## src/rtl/fxp8s_array_arbiter_pkg.sv

```systemverilog
// Shared types and constants for the two-requester FXP8S PE-array arbiter.
package fxp8s_array_arbiter_pkg;
   localparam int NUM_REQ     = 2;
   localparam int FXP8S_W     = 8;
   localparam int BEATS_3X3   = 9;
   localparam int CNT_W       = 4;
   localparam int FLUSH_CNT_W = 3;

   typedef enum logic [1:0] {
      ST_IDLE  = 2'd0,
      ST_LOAD  = 2'd1,
      ST_DRAIN = 2'd2,
      ST_FLUSH = 2'd3
   } state_t;
endpackage

```

## src/rtl/fxp8s_array_arbiter_if.sv

```systemverilog
// Requester-side and PE-array-side streams; master is the arbiter view, slave the environment view.
interface fxp8s_array_arbiter_if;
   import fxp8s_array_arbiter_pkg::*;

   logic [NUM_REQ-1:0]         req_en_in_data;
   logic [NUM_REQ-1:0]         req_rdy_in_data;
   logic [NUM_REQ-1:0]         req_in_mat;
   logic [NUM_REQ-1:0]         req_in_new_row;
   logic [NUM_REQ-1:0]         req_in_mat_done;
   logic [NUM_REQ*FXP8S_W-1:0] req_in_data;
   logic [NUM_REQ-1:0]         req_en_out_data;
   logic [NUM_REQ-1:0]         req_rdy_out_data;
   logic [FXP8S_W-1:0]         req_out_data;

   logic                       arr_rstn;
   logic                       arr_en_in_data;
   logic                       arr_in_mat;
   logic                       arr_in_new_row;
   logic                       arr_in_mat_done;
   logic [FXP8S_W-1:0]         arr_in_data;
   logic                       arr_rdy_in_data;
   logic                       arr_en_out_data;
   logic [FXP8S_W-1:0]         arr_out_data;
   logic                       arr_rdy_out_data;

   modport master (
      input  req_en_in_data, req_in_mat, req_in_new_row, req_in_mat_done, req_in_data,
      input  req_rdy_out_data, arr_rdy_in_data, arr_en_out_data, arr_out_data,
      output req_rdy_in_data, req_en_out_data, req_out_data,
      output arr_rstn, arr_en_in_data, arr_in_mat, arr_in_new_row, arr_in_mat_done,
      output arr_in_data, arr_rdy_out_data
   );

   modport slave (
      output req_en_in_data, req_in_mat, req_in_new_row, req_in_mat_done, req_in_data,
      output req_rdy_out_data, arr_rdy_in_data, arr_en_out_data, arr_out_data,
      input  req_rdy_in_data, req_en_out_data, req_out_data,
      input  arr_rstn, arr_en_in_data, arr_in_mat, arr_in_new_row, arr_in_mat_done,
      input  arr_in_data, arr_rdy_out_data
   );
endinterface

```

## src/rtl/fxp8s_array_arbiter_rr_arb2.sv

```systemverilog
// Two-way round-robin picker: the pointer names the favoured requester and
// moves to the other one whenever a job completes.
module fxp8s_rr_arb2 (
   input  logic       clk,
   input  logic       rst,
   input  logic [1:0] req,
   input  logic       upd,
   input  logic       owner,
   output logic [1:0] pick
);
   logic ptr;
   logic alt;

   assign alt = ~ptr;

   always_ff @(posedge clk) begin
      if (rst)
         ptr <= 1'b0;
      else if (upd)
         ptr <= ~owner;
   end

   always_comb begin
      pick = 2'b00;
      if (req[ptr])
         pick[ptr] = 1'b1;
      else if (req[alt])
         pick[alt] = 1'b1;
   end
endmodule

```

## src/rtl/fxp8s_array_arbiter.sv

```systemverilog
// Lends one PE array to two requesters: load the operand stream, drain OUT_BEATS
// results back to the owner, then hold the array in reset for FLUSH_CYCLES.
module fxp8s_array_arbiter
   import fxp8s_array_arbiter_pkg::*;
#(
   parameter int OUT_BEATS    = BEATS_3X3,
   parameter int FLUSH_CYCLES = 2
) (
   input  logic                 clk,
   input  logic                 rst,
   fxp8s_array_arbiter_if.master bus,
   output logic [NUM_REQ-1:0]   grant,
   output logic [NUM_REQ-1:0]   job_done
);
   state_t                 state;
   state_t                 state_nxt;
   logic [CNT_W-1:0]       beat_cnt;
   logic [FLUSH_CNT_W-1:0] flush_cnt;
   logic [NUM_REQ-1:0]     pick;
   logic                   gidx;
   logic                   out_fire;
   logic                   last_beat;
   logic                   flush_end;
   logic                   any_req;

   assign gidx      = grant[1];
   assign any_req   = |bus.req_en_in_data;
   assign out_fire  = (state == ST_DRAIN) && bus.arr_en_out_data && bus.req_rdy_out_data[gidx];
   assign last_beat = out_fire && (beat_cnt == CNT_W'(OUT_BEATS - 1));
   assign flush_end = (state == ST_FLUSH) && (flush_cnt == FLUSH_CNT_W'(FLUSH_CYCLES - 1));

   fxp8s_rr_arb2 u_rr (
      .clk   (clk),
      .rst   (rst),
      .req   (bus.req_en_in_data),
      .upd   (last_beat),
      .owner (gidx),
      .pick  (pick)
   );

   always_ff @(posedge clk) begin
      if (rst)
         state <= ST_IDLE;
      else
         state <= state_nxt;
   end

   always_comb begin
      state_nxt = state;
      case (state)
         ST_IDLE:  if (any_req)              state_nxt = ST_LOAD;
         ST_LOAD:  if (bus.arr_en_out_data)  state_nxt = ST_DRAIN;
         ST_DRAIN: if (last_beat)            state_nxt = ST_FLUSH;
         ST_FLUSH: if (flush_end)            state_nxt = ST_IDLE;
         default:                            state_nxt = ST_IDLE;
      endcase
   end

   always_ff @(posedge clk) begin
      if (rst) begin
         grant     <= '0;
         job_done  <= '0;
         beat_cnt  <= '0;
         flush_cnt <= '0;
      end else begin
         job_done <= last_beat ? grant : '0;
         if (state == ST_IDLE && any_req)
            grant <= pick;
         else if (flush_end)
            grant <= '0;
         if (state == ST_LOAD && bus.arr_en_out_data)
            beat_cnt <= '0;
         else if (out_fire)
            beat_cnt <= beat_cnt + CNT_W'(1);
         flush_cnt <= (state == ST_FLUSH) ? flush_cnt + FLUSH_CNT_W'(1) : '0;
      end
   end

   always_comb begin
      bus.req_rdy_in_data  = '0;
      bus.req_en_out_data  = '0;
      bus.req_out_data     = bus.arr_out_data;
      bus.arr_en_in_data   = 1'b0;
      bus.arr_in_mat       = 1'b0;
      bus.arr_in_new_row   = 1'b0;
      bus.arr_in_mat_done  = 1'b0;
      bus.arr_in_data      = '0;
      bus.arr_rdy_out_data = 1'b0;
      bus.arr_rstn         = !rst && (state != ST_FLUSH);
      case (state)
         ST_LOAD: begin
            // Once the array starts answering, the operand stream is closed off.
            if (!bus.arr_en_out_data) begin
               bus.arr_en_in_data        = bus.req_en_in_data[gidx];
               bus.arr_in_mat            = bus.req_in_mat[gidx];
               bus.arr_in_new_row        = bus.req_in_new_row[gidx];
               bus.arr_in_mat_done       = bus.req_in_mat_done[gidx];
               bus.arr_in_data           = bus.req_in_data[gidx*FXP8S_W +: FXP8S_W];
               bus.req_rdy_in_data[gidx] = bus.arr_rdy_in_data;
            end
         end
         ST_DRAIN: begin
            bus.req_en_out_data[gidx] = bus.arr_en_out_data;
            bus.arr_rdy_out_data      = bus.req_rdy_out_data[gidx];
         end
         default: ;
      endcase
   end
endmodule

```

## src/flat_wrapper.sv

```systemverilog
// flat-port wrapper written by rule: the top's interface ports become plain ports
module fxp8s_array_arbiter_flat import fxp8s_array_arbiter_pkg::*;
#(
   parameter int OUT_BEATS    = BEATS_3X3,
   parameter int FLUSH_CYCLES = 2
)
  (clk, rst, grant, job_done, bus_req_en_in_data, bus_req_in_mat, bus_req_in_new_row, bus_req_in_mat_done, bus_req_in_data, bus_req_rdy_out_data, bus_arr_rdy_in_data, bus_arr_en_out_data, bus_arr_out_data, bus_req_rdy_in_data, bus_req_en_out_data, bus_req_out_data, bus_arr_rstn, bus_arr_en_in_data, bus_arr_in_mat, bus_arr_in_new_row, bus_arr_in_mat_done, bus_arr_in_data, bus_arr_rdy_out_data);
  fxp8s_array_arbiter_if bus_i ();
  input  logic clk;
  input  logic rst;
  output logic [NUM_REQ-1:0] grant;
  output logic [NUM_REQ-1:0] job_done;
  input wire logic [$bits(bus_i.req_en_in_data)-1:0] bus_req_en_in_data;
  input wire logic [$bits(bus_i.req_in_mat)-1:0] bus_req_in_mat;
  input wire logic [$bits(bus_i.req_in_new_row)-1:0] bus_req_in_new_row;
  input wire logic [$bits(bus_i.req_in_mat_done)-1:0] bus_req_in_mat_done;
  input wire logic [$bits(bus_i.req_in_data)-1:0] bus_req_in_data;
  input wire logic [$bits(bus_i.req_rdy_out_data)-1:0] bus_req_rdy_out_data;
  input wire logic [$bits(bus_i.arr_rdy_in_data)-1:0] bus_arr_rdy_in_data;
  input wire logic [$bits(bus_i.arr_en_out_data)-1:0] bus_arr_en_out_data;
  input wire logic [$bits(bus_i.arr_out_data)-1:0] bus_arr_out_data;
  output wire logic [$bits(bus_i.req_rdy_in_data)-1:0] bus_req_rdy_in_data;
  output wire logic [$bits(bus_i.req_en_out_data)-1:0] bus_req_en_out_data;
  output wire logic [$bits(bus_i.req_out_data)-1:0] bus_req_out_data;
  output wire logic [$bits(bus_i.arr_rstn)-1:0] bus_arr_rstn;
  output wire logic [$bits(bus_i.arr_en_in_data)-1:0] bus_arr_en_in_data;
  output wire logic [$bits(bus_i.arr_in_mat)-1:0] bus_arr_in_mat;
  output wire logic [$bits(bus_i.arr_in_new_row)-1:0] bus_arr_in_new_row;
  output wire logic [$bits(bus_i.arr_in_mat_done)-1:0] bus_arr_in_mat_done;
  output wire logic [$bits(bus_i.arr_in_data)-1:0] bus_arr_in_data;
  output wire logic [$bits(bus_i.arr_rdy_out_data)-1:0] bus_arr_rdy_out_data;
  assign bus_i.req_en_in_data = bus_req_en_in_data;
  assign bus_i.req_in_mat = bus_req_in_mat;
  assign bus_i.req_in_new_row = bus_req_in_new_row;
  assign bus_i.req_in_mat_done = bus_req_in_mat_done;
  assign bus_i.req_in_data = bus_req_in_data;
  assign bus_i.req_rdy_out_data = bus_req_rdy_out_data;
  assign bus_i.arr_rdy_in_data = bus_arr_rdy_in_data;
  assign bus_i.arr_en_out_data = bus_arr_en_out_data;
  assign bus_i.arr_out_data = bus_arr_out_data;
  assign bus_req_rdy_in_data = bus_i.req_rdy_in_data;
  assign bus_req_en_out_data = bus_i.req_en_out_data;
  assign bus_req_out_data = bus_i.req_out_data;
  assign bus_arr_rstn = bus_i.arr_rstn;
  assign bus_arr_en_in_data = bus_i.arr_en_in_data;
  assign bus_arr_in_mat = bus_i.arr_in_mat;
  assign bus_arr_in_new_row = bus_i.arr_in_new_row;
  assign bus_arr_in_mat_done = bus_i.arr_in_mat_done;
  assign bus_arr_in_data = bus_i.arr_in_data;
  assign bus_arr_rdy_out_data = bus_i.arr_rdy_out_data;
  fxp8s_array_arbiter #(.OUT_BEATS(OUT_BEATS), .FLUSH_CYCLES(FLUSH_CYCLES)) u_core (.clk(clk), .rst(rst), .bus(bus_i), .grant(grant), .job_done(job_done));
endmodule
```

## config.mk

```make
export PLATFORM = ihp-sg13g2
export DESIGN_NAME = fxp8s_array_arbiter_flat
export DESIGN_NICKNAME = d
export VERILOG_FILES = /design/src/rtl/fxp8s_array_arbiter_pkg.sv /design/src/rtl/fxp8s_array_arbiter_if.sv /design/src/rtl/fxp8s_array_arbiter_rr_arb2.sv /design/src/rtl/fxp8s_array_arbiter.sv /design/src/flat_wrapper.sv
export SDC_FILE = /design/constraint.sdc
export NUM_CORES = 1
export LEC_CHECK = 0
export BUFFER_PORTS_ARGS = -buffer_cell sg13g2_buf_2
export CAP_MARGIN = 20
export CORE_MARGIN = 24
export CORE_UTILIZATION = 36
export CTS_CLUSTER_SIZE = 4
export DETAILED_ROUTE_END_ITERATION = 12
export MAX_ROUTING_LAYER = Metal4
export PLACE_DENSITY = 0.76
export SETUP_SLACK_MARGIN = 0.5
export SKIP_CTS_REPAIR_TIMING = 1
export SYNTH_ARGS = -nofsm -noshare
export SYNTH_HDL_FRONTEND = slang
export SYNTH_HIERARCHICAL = 1
export SYNTH_SLANG_ARGS = --single-unit
```

## constraint.sdc

```tcl
create_clock -name clk -period 1.78 [get_ports clk]
set_clock_uncertainty 0.05 [all_clocks]
set_input_delay 0.356 -clock clk [delete_from_list [all_inputs] [get_ports clk]]
set_output_delay 0.356 -clock clk [all_outputs]
set_load 0.02 [all_outputs]
```

==> results of run 1 <==
[cells in the mapped netlist, types with 3 or more instances]
| library cell | n |
|---|---|
| a21oi_1 | 17 |
| and2_1 | 17 |
| buf_1 | 12 |
| dfrbpq_1 | 14 |
| inv_1 | 8 |
| nand2_1 | 6 |
| nand3_1 | 4 |
| nand4_1 | 3 |
| nor2_1 | 22 |
| nor3_1 | 8 |
| xnor2_1 | 3 |
| xor2_1 | 3 |
[worst register-to-register path, stage delays in order (launching register included)]
cell,delay [ps]
dfrbpq_2,200
buf_1,90
buf_1,90
nor2b_2,100
buf_1,110
and3_1,150
nand2_2,90
inv_1,60
nor2_1,50
nor3_2,80
[sequential cells by signal, indices dropped and copies added, names as in the netlist]
register,flops
u_core/state,2
u_core/flush_cnt,3
u_core/beat_cnt,4
u_core/grant,2
u_core/u_rr/ptr,1
u_core/job_done,2
[per-layer routing]
layer | routed length (µm) | part of all wire (%)
Metal4 | 76 | 1.6
Metal3 | 1770 | 36
Metal2 | 3020 | 62
Metal5 | 0 | 0
[kinds of logic after synthesis]
family	synth area share [%]
other cells	0.812
buf+inv	9.95
compound gates	11.4
simple gates	33.5
xor+xnor	4.87
flops	38.4
mux	1.12
[worst min path at each step]
stage,start,endpoint,slack [ps],cells after the start
finish,u_core/grant[0]$_SDFFE_PP0P_,u_core/job_done[0]$_SDFF_PP0_,240,2
global route,u_core/grant[0]$_SDFFE_PP0P_,u_core/job_done[0]$_SDFF_PP0_,280,2
detailed placement,u_core/grant[0]$_SDFFE_PP0P_,u_core/job_done[0]$_SDFF_PP0_,240,2
CTS,u_core/grant[0]$_SDFFE_PP0P_,u_core/job_done[0]$_SDFF_PP0_,250,2
global placement,u_core/grant[0]$_SDFFE_PP0P_,u_core/job_done[0]$_SDFF_PP0_,230,2
floorplan,u_core/flush_cnt[0]$_SDFF_PP0_,u_core/flush_cnt[0]$_SDFF_PP0_,240,1
[metrics by stage]
step | std cells | power (mW)
after floorplan | 147 | 0.522
after global routing | 214 | 0.737
after global placement | 191 | 0.557
after CTS | 194 | 0.679
after detailed placement | 191 | 0.557
final | 214 | 0.709
[report_power, final]
part           total, mW  switching [mW]  internal, mW
Clock              0.123          0.0610        0.0622
Sequential         0.441         0.00542         0.436
Combinational      0.144          0.0753        0.0688
Total              0.709           0.142         0.567
[area by class of cell]
cell class	instances	area [µm²]
Multi-Input combinational cell	97	945
Tie cell	14	102
Clock buffer	3	43.5
Sequential cell	14	691
Timing Repair Buffer	78	713
Inverter	8	49.0
Fill cell	275	1960
==> flow_summary_export.csv, run 1 <==
group,metric,value,unit
sta,period_needed,1330,ps
synth,netlist_instances,135,
sta,fin_crit_sh,75.0,%
grt,overflow,0,
floorplan,io_pins,68,
final_layout,drive_above_1_share,35.0,%
synth,yosys.area.top_type,"dfrbpq_1",
placed_design,gp_congestion,0.644,
sta,drv_fanout,0,
setup_path,cp.arrival,930,ps
grt,grt_max_degree,9,
synth,synth_top_area_share,38.4,%
setup_path,slowest_delay,240,ps
sta,fin_setup_tns,0,ps
clock_network,cts_max_level,1,
route,routed-via-count,1095,
final_layout,utilization,56.5,%
floorplan,num_tap_cells,0,
placed_design,dp_hpwl,3.74,mm
setup_path,rrSetupSlack,590,ps
route,drtIter0Drc,66,
synth,yosysSeqAreaShare,38.4,%
setup_path,r2r-end,"u_core/u_rr/ptr$_SDFFE_PP0P_",
setup_path,crit_type,"register to output pin",
grt,grt_pass1_vias,969,
sta,relSlewSlack,93.3,%
grt,grtUsagemetal4,0.100,%
grt,top_usage_layer,"Metal2",
setup_path,reg2reg_depth,9,
clock_network,clk_pin_slew_worst_paths,50,ps
run_status,status,"finished clean",
grt,antenna_found_initial,0,
floorplan,start_util,39.7,%
route,ant_nets,0,
route,viasPerCell,5.12,
setup_path,critPathLaunch,"u_core/grant[1]$_SDFFE_PP0P_",
clock_network,insertion_delay,170,ps
setup_path,crit_cells,6,
floorplan,die_w,118,µm
clock_network,clock_sinks,14,
floorplan,dieArea,14000,µm²
floorplan,fp-row-count,17,
min_path,hold_class,"register to register",
sta,setup_ws,446,ps
route,first_pass_iters,4,
sta,worst_pin_slew,168,ps
final_layout,area_delta_synth_final,42.3,%
synth,synth.distinct_cells,25,
placed_design,port-buffer-count,51,
final_layout,final_cell_mix,"buf_2, buf_1, nor2_1",
grt,grt_pass1_wl,6.36,mm
sta,finalMaxSlewViolations,0,
setup_path,critPathLaunchType,"register",
clock_network,numCtsBuffers,3,
final_layout,layout_commonest_cell,"buf_2",
setup_path,endpoint,"bus_arr_in_data[1]",
floorplan,die_h,118,µm
setup_path,path_max_fanout,7,
synth,netlist_area,1790,µm²
flow_run,maxCapViolCount,0,
setup_path,setup.worst_path.end_class,"output pin",
route,routed_wl,4.87,mm
final_layout,final_nets,254,
sta,whs,244,ps
placed_design,place_ws,357,ps
power,leakagePower,131,nW
synth,yosysWarnings,5,
clock_network,clk_path_buf_depth,2,
sta,setup_viol,0,
sta,clock.fmax,0.749,GHz
synth,synth_ff_type,"dfrbpq_1",
sta,rsz0062_at_grt,"true",
synth,synthTopCellsByArea,"dfrbpq_1, nor2_1, a21oi_1, and2_1, buf_1",
route,wire_per_inst,22.7,µm
synth,syn_avg_cell_area,13.2,µm²
route,drc,0,
clock_network,cts_tree,"built",
floorplan,core-area,4500,µm²
sta,hold_viol,0,
grt,metal2_usage,11.2,%
grt,grt_util_all_layers,5.80,%
setup_path,reg2reg_from,"u_core/state[0]$_SDFFE_PP0P_",
setup_path,cp_top_family,"buffers and inverters",
setup_path,slowest_stage,"dfrbpq_2",
power,max-vdd-ir-drop,2.56,mV
grt,grt_use_metal3,6.02,%
setup_path,worst_ep_required_time,1370,ps
power,power.density,279,nW/µm²
placed_design,place_area,2250,µm²
synth,yosys_register_bits,14,
setup_path,path_buf_inv,3,
final_layout,insertedDiodeCount,0,
setup_path,crit_chain,"buf_8 -> buf_1 -> and2_1 -> a21oi_2 -> nor2_2 -> buf_2",
clock_network,cts_root_buf,"buf_4",
final_layout,postLayoutCellArea,2540,µm²
Power figures use the tool's default switching activity.
==> inputs of run 2 (changes only) <==
- ABC_AREA: default -> 1
- PLACE_DENSITY: 0.76 -> 0.75
- clock period: 1.78 -> 1.3 ns (I/O delays scaled with it)
==> run 2 against run 1 <==
Synthesized area up 6.1%. Via count grew 10%. Setup slack got worse by 440 ps. Final area increased by 21%. Critical path depth rose by 2. Register-to-register slack got worse by 490 ps. Wire length grew 12%. First-iteration DRC count rose by 9.1%. Global-route usage up 0.11 points. Sequential share of layout area is 4.7 points lower. Highest routed layer unchanged.
==> flow_summary_export.csv, run 2 <==
group,metric,value,unit
placed_design,gp_congestion,0.647,
sta,hold_viol,0,
clock_network,cts_max_level,1,
route,wire_per_inst,22.9,µm
grt,overflow,0,
sta,relSlewSlack,93.4,%
min_path,hold-path-endpoint,"u_core/grant[1]$_SDFFE_PP0P_",
floorplan,io_pins,68,
route,route.metal4.wl,92,µm
min_path,hold_class,"input port to register",
clock_network,clk_path_buf_depth,2,
min_path,worstHoldStart,"rst",
synth,synth_ff_type,"dfrbpq_1",
clock_network,numCtsBuffers,3,
floorplan,start_util,38.4,%
flow_run,maxCapViolCount,0,
synth,netlist_instances,158,
setup_path,worst_ep_required_time,990,ps
grt,antenna_found_initial,0,
floorplan,core-area,4930,µm²
sta,worst_pin_slew,164,ps
route,routed-via-count,1205,
floorplan,num_tap_cells,0,
run_status,status,"finished clean",
final_layout,insertedDiodeCount,0,
placed_design,place_area,2460,µm²
floorplan,die_w,121,µm
final_layout,layout_commonest_cell,"buf_2",
grt,grt_max_degree,9,
synth,syn_avg_cell_area,12.0,µm²
route,drc,0,
power,combPwrFrac,31.1,%
sta,rsz0062_at_grt,"true",
synth,synthSimpleGateAreaFrac,35.2,%
floorplan,fp-row-count,18,
setup_path,setup.worst_path.end_class,"output pin",
setup_path,critPathLaunchType,"register",
sta,finalMaxSlewViolations,0,
final_layout,area_delta_synth_final,62.3,%
synth,yosys_register_bits,14,
min_path,holdPathStages,2,
route,ant_nets,0,
synth,synth_mux_area_share,0,%
power,power.density,384,nW/µm²
final_layout,final_cell_mix,"buf_2, nand2_1, buf_8",
route,viasPerCell,5.06,
grt,grt_pass1_wl,6.79,mm
synth,yosysSeqAreaShare,36.2,%
route,drtIter0Drc,72,
final_layout,utilization,62.4,%
clock_network,clk_pin_slew_worst_paths,50,ps
synth,synthTopCellsByArea,"dfrbpq_1, nand2_1, a21oi_1, inv_1, nor2_1",
setup_path,cp.arrival,980,ps
final_layout,largest_reg_flops,4,
final_layout,drive_above_1_share,51.7,%
floorplan,die_h,121,µm
synth,synth-compound-area-share,12.2,%
power,finalPower,1.18,mW
power,p_clk_share,16.1,%
final_layout,reg_top3,"u_core/beat_cnt: 4 flops, u_core/flush_cnt: 3 flops",
route,first_pass_iters,4,
synth,synthXorXnorAreaFrac,1.53,%
route,metal3_length,2.09,mm
sta,fin_crit_sh,99.4,%
setup_path,reg2reg_from,"u_core/grant[1]$_SDFFE_PP0P_",
synth,synth_top_area_share,36.2,%
power,leakagePower,145,nW
synth,synth_common_cells,"nand2_1, a21oi_1, inv_1",
power,internal-power,0.886,mW
final_layout,nFillCells,248,
final_layout,postLayoutCellArea,3080,µm²
grt,grt_util_all_layers,5.91,%
sta,setup_viol,0,
placed_design,port-buffer-count,51,
synth,yosys.area.top_type,"dfrbpq_1",
final_layout,regMostFlops,"u_core/beat_cnt",
clock_network,cts_root_buf,"buf_4",
setup_path,crit_type,"register to output pin",
synth,synth.distinct_cells,23,
floorplan,dieArea,14500,µm²
grt,grt_pass1_vias,1106,
setup_path,rrSetupSlack,100,ps
synth,netlist_area,1900,µm²
power,p_switching,0.296,mW
synth,yosysWarnings,5,
sta,drv_fanout,0,
final_layout,final_nets,277,
power,max-vdd-ir-drop,3.51,mV
power,power_switching_share,25.1,%
clock_network,cts_tree,"built",
synth,synth_comb_area_leader,"simple AND/OR/NAND/NOR gates",
route,drt-metal2-wl,3.26,mm
setup_path,reg2reg_depth,9,
setup_path,path_max_fanout,4,
placed_design,dp_hpwl,3.86,mm
setup_path,r2r-end,"u_core/state[0]$_SDFFE_PP0P_",
clock_network,insertion_delay,180,ps
clock_network,clock_sinks,14,
power,seqPwrFrac,52.8,%
sta,period_needed,1290,ps
route,routed_wl,5.44,mm
synth,yosysMostFrequentCell,"nand2_1",
sta,clock.fmax,0.774,GHz
==> run 2: how the worst max path moves through the flow <==
stage / startpoint / endpoint / slack (ps)
after detailed placement: u_core/state[0]$_SDFFE_PP0P_ / bus_arr_in_data[6] / 110
after CTS: u_core/state[0]$_SDFFE_PP0P_ / bus_arr_in_data[6] / -100
final: u_core/state[0]$_SDFFE_PP0P_ / bus_arr_in_data[3] / 8
after floorplan: u_core/grant[1]$_SDFFE_PP0P_ / u_core/u_rr/ptr$_SDFFE_PP0P_ / 230
after global placement: u_core/state[0]$_SDFFE_PP0P_ / bus_arr_in_mat / 160
after global routing: u_core/state[0]$_SDFFE_PP0P_ / bus_arr_in_data[3] / -60
==> run 2: cells by family after synthesis <==
kind of cell / count (synthesis)
AO/OA/AOI/OAI: 25
XOR/XNOR: 2
buffers and inverters: 34
flip-flops: 14
other: 2
AND/OR/NAND/NOR: 81
==> run 2: worst max-delay path, cell delays in order, from the launching register on <==
cell and delay [ps]:
dfrbpq_2 210, inv_4 30, nor2_2 80, inv_2 40, nor2_2 90, inv_4 50
buf_2 110, a21oi_2 90, buf_8 100
==> run 2: area by class of cell <==
class                   instances  area, µm²  share of cell area (%)
multi-input cells             108       1090                    35.5
repair buffers                 76        983                    32.0
flip-flops and latches         14        691                    22.5
inverters                      22        158                    5.13
tie cells                      14        102                    3.30
clock buffers                   4       50.8                    1.65
==> run 2: power groups by stage <==
stage	sequential, mW	clock (mW)	combinational, mW
global placement	0.630	0	0.225
detailed placement	0.631	0	0.228
global route	0.625	0.206	0.398
finish	0.624	0.190	0.368
floorplan	0.629	0	0.166
CTS	0.622	0.192	0.229
==> run 2: through the flow <==
step / cells / setup TNS [ps] / setup slack [ps] / hold slack [ps]
after floorplan: 170 / 0 / 235 / 231
after global placement: 214 / 0 / 157 / 237
final: 238 / 0 / 7.80 / 233
after CTS: 218 / -613 / -102 / 225
after detailed placement: 214 / 0 / 106 / 246
after global routing: 238 / -414 / -55.3 / 239
==> run 2: layer usage <==
layer	GRT usage (%)	share of wire (%)
Metal2	10.3	60
Metal3	7.07	38
Metal4	0	1.7
Metal5	-	0
